$ cat config.mk
export PLATFORM = ihp-sg13g2
export DESIGN_NAME = vga_pixel_fetch
export DESIGN_NICKNAME = d
export VERILOG_FILES = /design/src/rtl/vga_pixel_fetch.sv
export SDC_FILE = /design/constraint.sdc
export NUM_CORES = 1
export LEC_CHECK = 0
export BUFFER_PORTS_ARGS = -buffer_cell sg13g2_buf_2
export CORE_MARGIN = 35
export CORE_UTILIZATION = 44
export CTS_BUF_LIST = sg13g2_buf_8
export CTS_CLUSTER_SIZE = 5
export DETAILED_ROUTE_END_ITERATION = 10
export PLACE_DENSITY = 0.78
export SLEW_MARGIN = 20
export SYNTH_ARGS = -nofsm -noshare
export SYNTH_HDL_FRONTEND = slang
export SYNTH_SLANG_ARGS = --single-unit
$ cat constraint.sdc
create_clock -name clk -period 1.9 [get_ports clk]
set_input_delay 0.095 -clock clk [delete_from_list [all_inputs] [get_ports clk]]
set_output_delay 0.095 -clock clk [all_outputs]
set_load 0.01 [all_outputs]
$ cat src/rtl/vga_pixel_fetch.sv
// Frame-buffer read stage: maps VGA counters to a BRAM line address in the displayed
// bank, realigns sync/blank with the read data and expands RGB444 to RGB888.
module vga_pixel_fetch #(
  parameter int unsigned RD_LATENCY = 2,
  parameter int unsigned BANK_SIZE  = 76800
) (
  input  logic        clk,
  input  logic        rst_n,
  input  logic [9:0]  hcount,
  input  logic [9:0]  vcount,
  input  logic        hsync,
  input  logic        vsync,
  input  logic        blank,
  input  logic        swap_req,
  output logic        swap_ack,
  output logic        rd_bank,
  output logic [17:0] bram_addr,
  input  logic [11:0] bram_dout,
  output logic [7:0]  vga_r,
  output logic [7:0]  vga_g,
  output logic [7:0]  vga_b,
  output logic        vga_hsync,
  output logic        vga_vsync,
  output logic        vga_blank
);

  localparam int unsigned DEPTH     = RD_LATENCY + 1;
  localparam logic [17:0] BANK1_BASE = 18'(BANK_SIZE);

  typedef enum logic {BANK_0 = 1'b0, BANK_1 = 1'b1} bank_e;

  bank_e             bank_q, bank_d;
  logic              prev_vsync_q, prev_vsync_d;
  logic              swap_ack_q, swap_ack_d;
  logic              frame_edge;

  logic              in_range;
  logic [8:0]        row, col;
  logic [17:0]       pix_off, bank_base;
  logic [17:0]       bram_addr_q, bram_addr_d;

  logic [DEPTH-1:0]  hs_pipe_q, hs_pipe_d;
  logic [DEPTH-1:0]  vs_pipe_q, vs_pipe_d;
  logic [DEPTH-1:0]  fb_pipe_q, fb_pipe_d;

  logic [7:0]        vga_r_q, vga_r_d, vga_g_q, vga_g_d, vga_b_q, vga_b_d;
  logic              vga_hsync_q, vga_hsync_d;
  logic              vga_vsync_q, vga_vsync_d;
  logic              vga_blank_q, vga_blank_d;

  always_comb begin
    prev_vsync_d = vsync;
    frame_edge   = prev_vsync_q & ~vsync;
    bank_d       = bank_q;
    swap_ack_d   = 1'b0;
    if (frame_edge && swap_req) begin
      bank_d     = (bank_q == BANK_0) ? BANK_1 : BANK_0;
      swap_ack_d = 1'b1;
    end
  end

  // Address is built from the next bank so a committed swap reaches bram_addr
  // on the cycle right after the vsync edge.
  always_comb begin
    in_range    = (hcount < 10'd640) && (vcount < 10'd480);
    row         = vcount[9:1];
    col         = hcount[9:1];
    pix_off     = ({9'd0, row} << 8) + ({9'd0, row} << 6) + {9'd0, col};
    bank_base   = (bank_d == BANK_1) ? BANK1_BASE : '0;
    bram_addr_d = in_range ? (bank_base + pix_off) : bank_base;
  end

  always_comb begin
    hs_pipe_d   = {hs_pipe_q[DEPTH-2:0], hsync};
    vs_pipe_d   = {vs_pipe_q[DEPTH-2:0], vsync};
    fb_pipe_d   = {fb_pipe_q[DEPTH-2:0], ~in_range | blank};
    vga_hsync_d = hs_pipe_q[DEPTH-1];
    vga_vsync_d = vs_pipe_q[DEPTH-1];
    vga_blank_d = fb_pipe_q[DEPTH-1];
    vga_r_d     = '0;
    vga_g_d     = '0;
    vga_b_d     = '0;
    if (!fb_pipe_q[DEPTH-1]) begin
      vga_r_d = {bram_dout[11:8], bram_dout[11:8]};
      vga_g_d = {bram_dout[7:4],  bram_dout[7:4]};
      vga_b_d = {bram_dout[3:0],  bram_dout[3:0]};
    end
  end

  always_ff @(posedge clk or negedge rst_n) begin
    if (!rst_n) begin
      bank_q       <= BANK_0;
      prev_vsync_q <= 1'b1;
      swap_ack_q   <= 1'b0;
      bram_addr_q  <= '0;
      hs_pipe_q    <= '1;
      vs_pipe_q    <= '1;
      fb_pipe_q    <= '1;
      vga_r_q      <= '0;
      vga_g_q      <= '0;
      vga_b_q      <= '0;
      vga_hsync_q  <= 1'b1;
      vga_vsync_q  <= 1'b1;
      vga_blank_q  <= 1'b1;
    end else begin
      bank_q       <= bank_d;
      prev_vsync_q <= prev_vsync_d;
      swap_ack_q   <= swap_ack_d;
      bram_addr_q  <= bram_addr_d;
      hs_pipe_q    <= hs_pipe_d;
      vs_pipe_q    <= vs_pipe_d;
      fb_pipe_q    <= fb_pipe_d;
      vga_r_q      <= vga_r_d;
      vga_g_q      <= vga_g_d;
      vga_b_q      <= vga_b_d;
      vga_hsync_q  <= vga_hsync_d;
      vga_vsync_q  <= vga_vsync_d;
      vga_blank_q  <= vga_blank_d;
    end
  end

  assign rd_bank   = bank_q;
  assign swap_ack  = swap_ack_q;
  assign bram_addr = bram_addr_q;
  assign vga_r     = vga_r_q;
  assign vga_g     = vga_g_q;
  assign vga_b     = vga_b_q;
  assign vga_hsync = vga_hsync_q;
  assign vga_vsync = vga_vsync_q;
  assign vga_blank = vga_blank_q;

endmodule

=== Word-level counts from Yosys, hierarchy flattened ===
Index checks and enable logic that the tools add are counted.

* Add/subtract/negate cells: 3
* Magnitude comparators: 2
* Bitwise operators: 4
* Reductions and logical operators: 2
* Mux-type cells: 8

{| class="wikitable"
|+ Operator list
! cell !! number
|-
| $mux W8 || 3
|-
| $add A17 B15 Y18 || 1
|-
| $add A17 B18 Y18 || 1
|-
| $add A18 B9 Y18 || 1
|-
| $mux W18 || 1
|-
| $mux W17 || 1
|-
| $lt A10 B10 Y1 const B || 1
|-
| $lt A10 B9 Y1 const B || 1
|-
| $mux W1 || 3
|-
| $logic_and A1 B1 Y1 || 2
|-
| $not A1 Y1 || 2
|-
| $and A1 B1 Y1 || 1
|-
| $or A1 B1 Y1 || 1
|}

* Flip-flop bits (word level): 57

=== Depth between registers and ports, before layout ===
Gate-level depths: netlist of the first run.

* Word-level depth: 7
* Mapped depth: 11

=== Least setup slack after synthesis of the first run ===
Ideal clock, no wire load.

* Path type: flip-flop to flip-flop
* Start: register vs_pipe_q[0] (netlist name)
* End: register bram_addr_q[15] (netlist: bram_addr[15])
* Data arrival time: 1.367 ns
* Path slack: 0.411 ns
* Buffers on the path: 1
* Cell stages (with the launch flop): 10
* Cells stage by stage: dfrbpq_1 -> nor3_2 -> xnor2_1 -> mux2_1 -> a21o_1 -> buf_4 -> nor3_1 -> o21ai_1 -> a221oi_1 -> mux2_1

{| class="wikitable"
|+ RTL lines
! item !! line !! RTL
|-
| to (signal assigned) || 109 || <nowiki>bram_addr_q <= bram_addr_d;</nowiki>
|-
| to (decl) || 40 || <nowiki>logic [17:0] bram_addr_q, bram_addr_d;</nowiki>
|}

==> results of run 1 <==
-- cell families after synthesis --
kind of cell              count (synthesis)  synth area share, %
xor gates and xnor gates                 25                 7.93
muxes                                     7                 2.77
DFF                                      44                 47.1
buffers and inverters                    44                 7.61
and+or+nand+nor                         110                 20.4
AOI/OAI and AO/OA                        62                 14.2
-- flip-flops by register name, summed over array words and instances, names as in the netlist --
signal and flops:
swap_ack 1, bram_addr 18, vga_hsync 1, rd_bank 1, vga_blank 1, vga_g 4, vga_r 4, fb_pipe_q 3
vga_b 4, vs_pipe_q 3, hs_pipe_q 3, vga_vsync 1
-- metrics by stage --
| stage | area (um^2) | std cells | hold WS [ps] | setup slack, ps | power [W] |
|---|---|---|---|---|---|
| 3_3_place_gp | 5270 | 374 | 184 | 152 | 0.00212 |
| 2_1_floorplan | 4580 | 292 | 146 | 411 | 0.00194 |
| 6_report | 5530 | 390 | 32.4 | 181 | 0.00272 |
| 5_1_grt | 5530 | 390 | 21.7 | 78.4 | 0.00285 |
| 3_5_place_dp | 5270 | 374 | 184 | 128 | 0.00214 |
| 4_1_cts | 5500 | 387 | 23.1 | 123 | 0.00272 |
-- power by group through the flow --
stage / Combinational, W / Clock, W / Sequential (W)
global placement: 0.000707 / 0 / 0.00142
finish: 0.000741 / 0.000572 / 0.00141
global route: 0.000811 / 0.000619 / 0.00142
CTS: 0.000721 / 0.000587 / 0.00141
floorplan: 0.000501 / 0 / 0.00144
detailed placement: 0.000719 / 0 / 0.00142
-- layout make-up --
cell class              instances  area (um^2)  share of cell area (%)
repair buffers                114          978                    17.7
multi-input cells             204         2070                    37.5
flip-flops and latches         44         2160                    39.0
inverters                      15         87.1                    1.58
clock inverters                 4         21.8                   0.394
clock buffers                   9          212                    3.84
-- placed cells by master (no fill, tap or decap), drive strengths merged --
cell / count
xnor2: 21
inv: 19
a22oi: 2
or3: 1
a21oi: 20
a21o: 8
nor4: 1
buf: 123
and2: 25
nor2b: 1
and3: 2
nor2: 28
o21ai: 23
mux2: 7
or2: 5
xor2: 4
nor3: 11
nand3: 7
dfrbpq: 44
a221oi: 9
nand4: 2
nand2: 27
-- worst register-to-register path: cells and delay by family, from the launching register on --
family          cells  stage delay [ps]
buf+inv             3              390
xor+xnor            2              230
compound gates      3              310
simple gates        3              490
flops               1              190
-- synth_stat cells --
master	count	area, um^2
dfrbpq_1	44	2160
nand2_1	27	196
nor2_1	27	196
and2_1	25	227
o21ai_1	23	209
xnor2_1	21	305
a21oi_1	19	172
buf_1	18	131
inv_1	12	65.3
a221oi_1	9	131
nor3_1	9	81.6
a21o_1	7	88.9
buf_2	7	63.5
mux2_1	7	127
nand3_1	7	63.5
or2_1	5	45.4
xor2_1	4	58.1
buf_4	3	43.5
inv_2	3	21.8
a22oi_1	2	21.7
nand4_1	2	21.8
nor3_2	2	32.7
a21o_2	1	14.5
a21oi_2	1	14.5
and3_1	1	12.7
and3_2	1	12.7
buf_8	1	23.6
nor2_2	1	10.9
nor2b_1	1	9.07
nor4_1	1	10.9
or3_1	1	12.7
-- how the worst max path moves through the flow --
stage / slack [ps] / startpoint / depth (start not counted) / endpoint
after global placement: 150 / swap_req / 12 / bram_addr[13]
after floorplan: 410 / vs_pipe_q[0] / 9 / bram_addr[15]
final: 180 / vs_pipe_q[0] / 11 / bram_addr[16]
after CTS: 120 / vs_pipe_q[0] / 10 / bram_addr[13]
after detailed placement: 130 / swap_req / 12 / bram_addr[13]
after global routing: 80 / vs_pipe_q[0] / 11 / bram_addr[13]
-- per-layer routing --
metal | vias to the layer above | wire length (um) | GRT usage [%]
Metal1 | 1193 | - | -
Metal2 | 997 | 5210 | 11.1
Metal3 | 30 | 5250 | 8.07
Metal4 | 2 | 152 | 0
Metal5 | - | 7 | 0
==> results.md, run 1 <==
- Status: finished, final reports clean
- Finished Core Util: 55.3%
- Clock slew seen by the registers of the worst setup and hold paths: 30 ps
- Worst VDD drop: 0.00717 V
- Remaining DRCs: 0
- Crit path DAT: 1760 ps
- Clock share of power: 21.0%
- CP Data Required Time: 1940 ps
- Syn nets: 330
- Max_cap viols: 0
- 1st-iter DRT viols: 106
- Setup crit end kind: flop
- Die height: 172 um
- Cells after Synth: 292
- Vias/cell: 5.70
- Critical path class: flop to flop
- RR Endpoint: bram_addr[16]
- Register share of total power: 51.8%
- Syn Std Cell Area: 0.00458 mm^2
- R2R Setup Slk: 180 ps
- Hold Buf Count CTS: 0
- Total CTS buffers: 9
- Num ports: 85
- Synth warn: 1
- CTS tree: done
- GRT overflow: 0
- Ant. Diodes: 0
- Part of the Yosys area used for sequential elements: 47.1%
- Synth cell types: 31
- Final worst-path cycle share: 90.5%
- Num rows: 26
- Final hold violation count: 0
- Die footprint: 0.0296 mm^2
- Pre-antenna DRT Iters: 4
- Seq cells post-synth: 44
- PwrDens: 493 mW/mm^2
- Switching Share: 24.0%
- Buf/Inv on CP: 3
- Final ANT Viol Nets: 0
- DR vias: 2222
- Worst Hold End: hs_pipe_q[0]
- Worst Skew: 1.66 ps
- Final nets: 426
- Worst-path fanout max: 6
- Setup bufs post-CTS: 0
- Synth Area per Inst: 15.7 um^2
- Vias in the first global route: 2256
- Crit-path leading delay family: simple AND/OR/NAND/NOR gates
- Initial antenna violation count: 0
- Global-route wire length before repair: 15.2 mm
- Startpoint type of the worst setup path: flop
- Tapcells: 0
- RR Startpoint: vs_pipe_q[0]
- P_leak: 310 nW
- Minimum clock period after layout: 1720 ps
- GRT Util Overall: 4.71%
- Hold path depth: 2
- Pint: 0.00207 W
- Slowest CP cell: dfrbpq_1
- DIE WIDTH: 172 um
- Setup TNS Final: 0 ps
- Final GP Congestion: 0.612
- Min-delay src: hsync
- Root Driver: buf_8
- Type of the tightest min-delay check: primary input to flop
- Synth-to-Final Area Change: 20.8%
- Tightest Pin Transition: 268 ps
- Combinational Power Share: 27.2%
- Final Max Tran Viols: 0
- Wire per inst: 27.2 um
- Hpwl dp: 8.93 mm
- RSZ-0062 raised after global routing: false
- Clock Latency Late Sink: 170 ps
- Core Region: 0.0100 mm^2
- Post-CTS sizing: 0
- H-Tree Depth: 3
- Initial core utilization: 45.8%
- Largest net degree at the start of global routing: 9
- Final setup violating endpoints: 0
- PortBufs: 82
- Share of cells above drive strength 1: 25.9%
- Slowest cell delay on critical path: 190 ps
- Critical Path, Cell by Cell: nor3_2 > xnor2_1 > buf_2 > buf_1 > buf_1 > xnor2_1 > a221oi_1 > or3_1 > and3_2 > o21ai_1 > o21ai_1
- R2R depth: 11
- Slew headroom: 89.3%
- Max-fanout violation count: 0
- Switch Pwr: 0.000654 W
- Clock sink count: 44
- Max Freq: 582 MHz
- Routed WL: 10.6 mm
- Max clock buf depth: 2
- Fill cell count: 566
Note: power is estimated with default switching activity, not from simulation.
==> inputs of run 2 (changes only) <==
--- a/config.mk
+++ b/config.mk
@@ -9,8 +9,10 @@
 export CORE_MARGIN = 35
 export CORE_UTILIZATION = 44
 export CTS_BUF_LIST = sg13g2_buf_8
+export CTS_CLUSTER_DIAMETER = 40
 export CTS_CLUSTER_SIZE = 5
 export DETAILED_ROUTE_END_ITERATION = 10
+export MAX_ROUTING_LAYER = Metal4
 export PLACE_DENSITY = 0.78
 export SLEW_MARGIN = 20
 export SYNTH_ARGS = -nofsm -noshare
==> constraint.sdc (replaced) <==
create_clock -name clk -period 2 [get_ports clk]
set_input_delay 0.1 -clock clk [delete_from_list [all_inputs] [get_ports clk]]
set_output_delay 0.1 -clock clk [all_outputs]
set_load 0.01 [all_outputs]
==> results.md, run 2 (same netlist as run 1, synthesis figures left out) <==
- Type of the tightest min-delay check: primary input to flop
- Max reg flops: 18 (unchanged)
- Max_cap viols: 0 (unchanged)
- GRT busiest layer: Metal2
- Ant. Diodes: 0 (unchanged)
- GRT overflow: 0 (unchanged)
- Total power: 0.00257 W (-5.6%)
- Buf/Inv on CP: 1 (-2)
- Final worst-path cycle share: 85.0% (-5.5 points)
- CP Data Required Time: 2030 ps (+90 ps)
- GR Layer Usage Metal4: 0% (unchanged)
- Worst Skew: 1.05 ps (-0.604 ps)
- Final hold violation count: 0 (unchanged)
- Clock sink count: 44 (unchanged)
- Share of cells above drive strength 1: 26.0% (+0.077 points)
- Clock Latency Late Sink: 170 ps (about the same)
- Setup TNS Final: 0 ps (unchanged)
- Final Max Tran Viols: 0 (unchanged)
- Final setup violating endpoints: 0 (unchanged)
- Initial antenna violation count: 0 (unchanged)
- Multi-input gate area: 0.00207 mm^2 (unchanged)
- Commonest non-fill, non-tap cell in the layout: buf_2
- DR vias: 2189 (-1.5%)
- Metal3 GRT Util: 7.81% (-0.26 points)
- Worst-path fanout max: 8 (+2)
- DIE WIDTH: 172 um (unchanged)
- Final ANT Viol Nets: 0 (unchanged)
- Minimum clock period after layout: 1700 ps (-19.2 ps)
- 1st-iter DRT viols: 121 (+14%)
- Wire per inst: 27.2 um (-0.21%)
- Max-fanout violation count: 0 (unchanged)
- Vias/cell: 5.69 (-0.21%)
- Worst VDD drop: 0.00683 V (-4.7%)
- Status: finished, final reports clean
- Max clock buf depth: 2 (unchanged)
- Remaining DRCs: 0 (unchanged)
- Register area: 0.00216 mm^2 (unchanged)
- Global-route wire length before repair: 15.0 mm (-1.1%)
- Vias in the first global route: 2185 (-3.1%)
- H-Tree Depth: 3 (unchanged)
- Synth-to-Final Area Change: 19.9%
- PwrDens: 468 mW/mm^2 (-5.0%)
- Clock slew seen by the registers of the worst setup and hold paths: 30 ps (about the same)
- Setup bufs post-CTS: 0 (unchanged)
- RSZ-0062 raised after global routing: false
- Hold Slack: 34.5 ps (+2.07 ps)
- Pre-antenna DRT Iters: 4 (unchanged)
- Core Region: 0.0100 mm^2 (unchanged)
- Die footprint: 0.0296 mm^2 (unchanged)
- Final GP Congestion: 0.776 (+27%)
- Initial core utilization: 45.8% (unchanged)
- Critical path class: flop to flop
- GRT Util Overall: 6.38% (+1.7 points)
- Root Driver: buf_8
- Die height: 172 um (unchanged)
- Post-CTS sizing: 0 (unchanged)
- P_leak: 311 nW (+0.56%)
- Final nets: 421 (-1.2%)
- GR Metal2 Demand/Resource: 11.0% (-0.12 points)
- Slowest CP cell: xnor2_1
- Setup crit end kind: flop
- Max Freq: 588 MHz (+1.1%)
- Largest net degree at the start of global routing: 9 (unchanged)
- Critical Path, Cell by Cell: nor3_2 > xnor2_1 > buf_1 > a21oi_1 > a21oi_2 > nor3_2 > mux2_1 > nand4_1 > a221oi_1
- Commonest non-fill, non-tap cells in the layout: buf_2, dfrbpq_1, nand2_1, nor2_1, buf_1
- Placed insts: 372 (-0.53%)
- Routed WL: 10.5 mm (-1.5%)
- PortBufs: 82 (unchanged)
- Crit-path leading delay family: compound AO/OA/AOI/OAI gates
- Crit path DAT: 1730 ps (-30 ps)
- Num ports: 85 (unchanged)
- Hold Buf Count CTS: 0 (unchanged)
- Post-Layout Cell Count: 385 (-1.3%)
- Hpwl dp: 8.90 mm (-0.31%)
- Total CTS buffers: 9 (unchanged)
- Startpoint type of the worst setup path: flop
- Num rows: 26 (unchanged)
- Tightest Pin Transition: 275 ps (+7.53 ps)
- CTS tree: done
- Most Frequent Cell on Critical Path: nor3_2
- Tapcells: 0 (unchanged)
- Slew headroom: 89.0% (-0.30 points)
- Fill cell count: 576 (+1.8%)
- Slowest cell delay on critical path: 270 ps (+80 ps)
## run 2: cell type report
| class | count | area share (%) |
|---|---|---|
| Clock buffer | 9 | 3.87 |
| Multi-Input combinational cell | 204 | 37.8 |
| Inverter | 15 | 1.59 |
| Clock inverter | 4 | 0.397 |
| Timing Repair Buffer | 109 | 17.1 |
| Sequential cell | 44 | 39.3 |
## run 2: path summary, 6_finish.rpt
check	start	to	slack [ps]	cells after the start
max in group asynchronous	rst_n	bram_addr[16]	1350	3
min in group asynchronous	rst_n	vga_g[5]	130	1
setup / recovery	vs_pipe_q[0]	bram_addr[13]	300	9
hold / removal	hsync	hs_pipe_q[0]	30	2
setup reg to reg	vs_pipe_q[0]	bram_addr[13]	300	9
hold reg to reg	vs_pipe_q[2]	vga_vsync	190	0
## run 2: metrics by stage
| step | utilization [%] | setup slack (ps) | area [um^2] |
|---|---|---|---|
| 2_1_floorplan | - | 511 | 4580 |
| 3_3_place_gp | 52.6 | 227 | 5260 |
| 3_5_place_dp | 52.6 | 215 | 5260 |
| 4_1_cts | 54.9 | 313 | 5490 |
| 5_1_grt | 54.9 | 133 | 5490 |
| 6_report | 54.9 | 300 | 5490 |
## run 2: routing by layer
| metal | routed length (um) | share of wire, % |
|---|---|---|
| Metal5 | 0 | 0 |
| Metal4 | 147 | 1.4 |
| Metal3 | 5140 | 49 |
| Metal2 | 5180 | 49 |
## run 2: report_power, final
group / switching (W) / internal [W] / total (W)
clock network: 0.000210 / 0.000336 / 0.000546
logic: 0.000386 / 0.000297 / 0.000683
registers: 0.0000227 / 0.00132 / 0.00134
total: 0.000619 / 0.00195 / 0.00257
==> inputs of run 3 (changes only) <==
==> constraint.sdc (replaced) <==
create_clock -name clk -period 1.65 [get_ports clk]
set_input_delay 0.0825 -clock clk [delete_from_list [all_inputs] [get_ports clk]]
set_output_delay 0.0825 -clock clk [all_outputs]
set_load 0.01 [all_outputs]
==> results.md, run 3 (same netlist as run 1, synthesis figures left out) <==
- Setup crit end kind: flop
- Tightest Pin Transition: 349 ps (+73.3 ps)
- Core Region: 0.0100 mm^2 (unchanged)
- GRT overflow: 0 (unchanged)
- Hold Slack: 20.6 ps (-13.9 ps)
- Global-route wire length before repair: 15.1 mm (+0.14%)
- Cell Area, Placed: 0.00535 mm^2 (+1.8%)
- Crit-path leading delay family: compound AO/OA/AOI/OAI gates
- P_leak: 302 nW (-3.0%)
- H-Tree Depth: 3 (unchanged)
- Max Freq: 636 MHz (+8.1%)
- Wire per inst: 26.2 um (-3.6%)
- Critical Path, Cell by Cell: nor3_2 > xnor2_1 > buf_2 > mux2_1 > a21o_2 > nor3_1 > o21ai_1 > a221oi_1 > mux2_1
- Final ANT Viol Nets: 0 (unchanged)
- GRT busiest layer: Metal2
- Worst-path fanout max: 7 (-1)
- Vias/cell: 5.55 (-2.5%)
- Slowest cell delay on critical path: 190 ps (-80 ps)
- PwrDens: 564 mW/mm^2 (+20%)
- Total CTS buffers: 9 (unchanged)
- Share of cells above drive strength 1: 27.1% (+1.1 points)
- Final Max Tran Viols: 0 (unchanged)
- Total power: 0.00316 W (+23%)
- Remaining DRCs: 0 (unchanged)
- Startpoint type of the worst setup path: flop
- Slew headroom: 86.1% (-2.9 points)
- GR Layer Usage Metal4: 0% (unchanged)
- Routed WL: 10.5 mm (-0.11%)
- Multi-input gate area: 0.00208 mm^2 (about the same)
- Hpwl dp: 8.96 mm (+0.65%)
- RSZ-0062 raised after global routing: true
- Clock slew seen by the registers of the worst setup and hold paths: 30 ps (about the same)
- Worst Skew: 2.51 ps (+1.46 ps)
- Worst VDD drop: 0.00293 V (-57%)
- Clock sink count: 44 (unchanged)
- 1st-iter DRT viols: 126 (+4.1%)
- Max_cap viols: 0 (unchanged)
- Type of the tightest min-delay check: primary input to flop
- Fill cell count: 582 (+1.0%)
- Pre-antenna DRT Iters: 4 (unchanged)
- Ant. Diodes: 0 (unchanged)
- Final worst-path cycle share: 95.3% (+10 points)
- Clock Latency Late Sink: 170 ps (about the same)
- Commonest non-fill, non-tap cells in the layout: buf_2, dfrbpq_1, buf_1
- Critical path class: flop to flop
- Synth-to-Final Area Change: 22.5%
- DIE WIDTH: 172 um (unchanged)
- Minimum clock period after layout: 1570 ps (-127 ps)
- CP Data Required Time: 1700 ps (-330 ps)
- GR Metal2 Demand/Resource: 10.9% (-0.061 points)
- RR Startpoint: vs_pipe_q[0]
- DR vias: 2213 (+1.1%)
- Slowest CP cell: mux2_1
- Metal3 GRT Util: 7.87% (+0.060 points)
- Die footprint: 0.0296 mm^2 (unchanged)
- Final GP Congestion: 0.771 (-0.61%)
- Max reg flops: 18 (unchanged)
- Crit path DAT: 1620 ps (-110 ps)
- GRT Util Overall: 6.39% (about the same)
- Max clock buf depth: 2 (unchanged)
- PortBufs: 82 (unchanged)
- Tapcells: 0 (unchanged)
- Initial core utilization: 45.8% (unchanged)
- Num ports: 85 (unchanged)
- CTS tree: done
- Num rows: 26 (unchanged)
- Final hold violation count: 0 (unchanged)
- Critical Path Source: vs_pipe_q[0]
- Status: finished, final reports clean
- Die height: 172 um (unchanged)
- Min-delay src: hsync
- Post-route cell area: 0.00561 mm^2 (+2.1%)
- Commonest non-fill, non-tap cell in the layout: buf_2
- Root Driver: buf_8
- Register area: 0.00216 mm^2 (unchanged)
- Buf/Inv on CP: 1 (unchanged)
- Final nets: 435 (+3.3%)
- Max-fanout violation count: 0 (unchanged)
- Largest net degree at the start of global routing: 9 (unchanged)
- Final setup violating endpoints: 0 (unchanged)
- Initial antenna violation count: 0 (unchanged)
- Vias in the first global route: 2144 (-1.9%)
- Most Frequent Cell on Critical Path: mux2_1
==> run 3: cell types whose count changed in the layout (fill, tap and decap cells not counted) <==
cell | previous run | this run
buf_1 | 27 | 34
a21o_2 | 1 | 2
buf_2 | 82 | 89
a21o_1 | 7 | 6
==> run 3: power by group <==
| group | switching [W] | internal [W] | total (W) |
|---|---|---|---|
| combinational | 0.000478 | 0.000404 | 0.000882 |
| sequential | 0.0000265 | 0.00160 | 0.00162 |
| clock | 0.000245 | 0.000407 | 0.000652 |
==> run 3: layout make-up <==
class                      instances  area share (%)
sequential                        44            38.4
multi-input combinational        204            37.0
timing repair buffer             123            18.8
clock buffer                       9            3.79
inverter                          15            1.55
clock inverter                     4           0.388
==> run 3: repair_timing <==
action	in CTS	in global routing
hold buffers	0	0
setup endpoints to repair	1	5
gates resized for setup	0	3
cloned	0	0
pin swaps	1	7
setup buffers	2	0
==> run 3: worst paths after layout <==
check	endpoint	slack, ps	cells after the start
min in group asynchronous	fb_pipe_q[2]	130	1
hold / removal	hs_pipe_q[0]	20	2
setup reg to reg	bram_addr[15]	80	9
hold reg to reg	hs_pipe_q[1]	190	0
max in group asynchronous	vga_r[3]	1030	3
setup / recovery	bram_addr[15]	80	9
==> run 3: routing by layer <==
layer,wire [um],share of wire (%)
Metal2,5180,50
Metal3,5180,50
Metal4,91,0.87
Metal5,0,0
==> run 3: metrics by stage <==
stage	worst slack [ps]	std cells	TNS, ps	utilization, %
floorplan	161	292	0	-
global placement	-1.17	384	-1.17	53.5
detailed placement	-26.8	384	-57.2	53.5
CTS	25.2	399	0	56.0
global route	-25.6	399	-65.2	56.1
finish	77.8	399	0	56.1
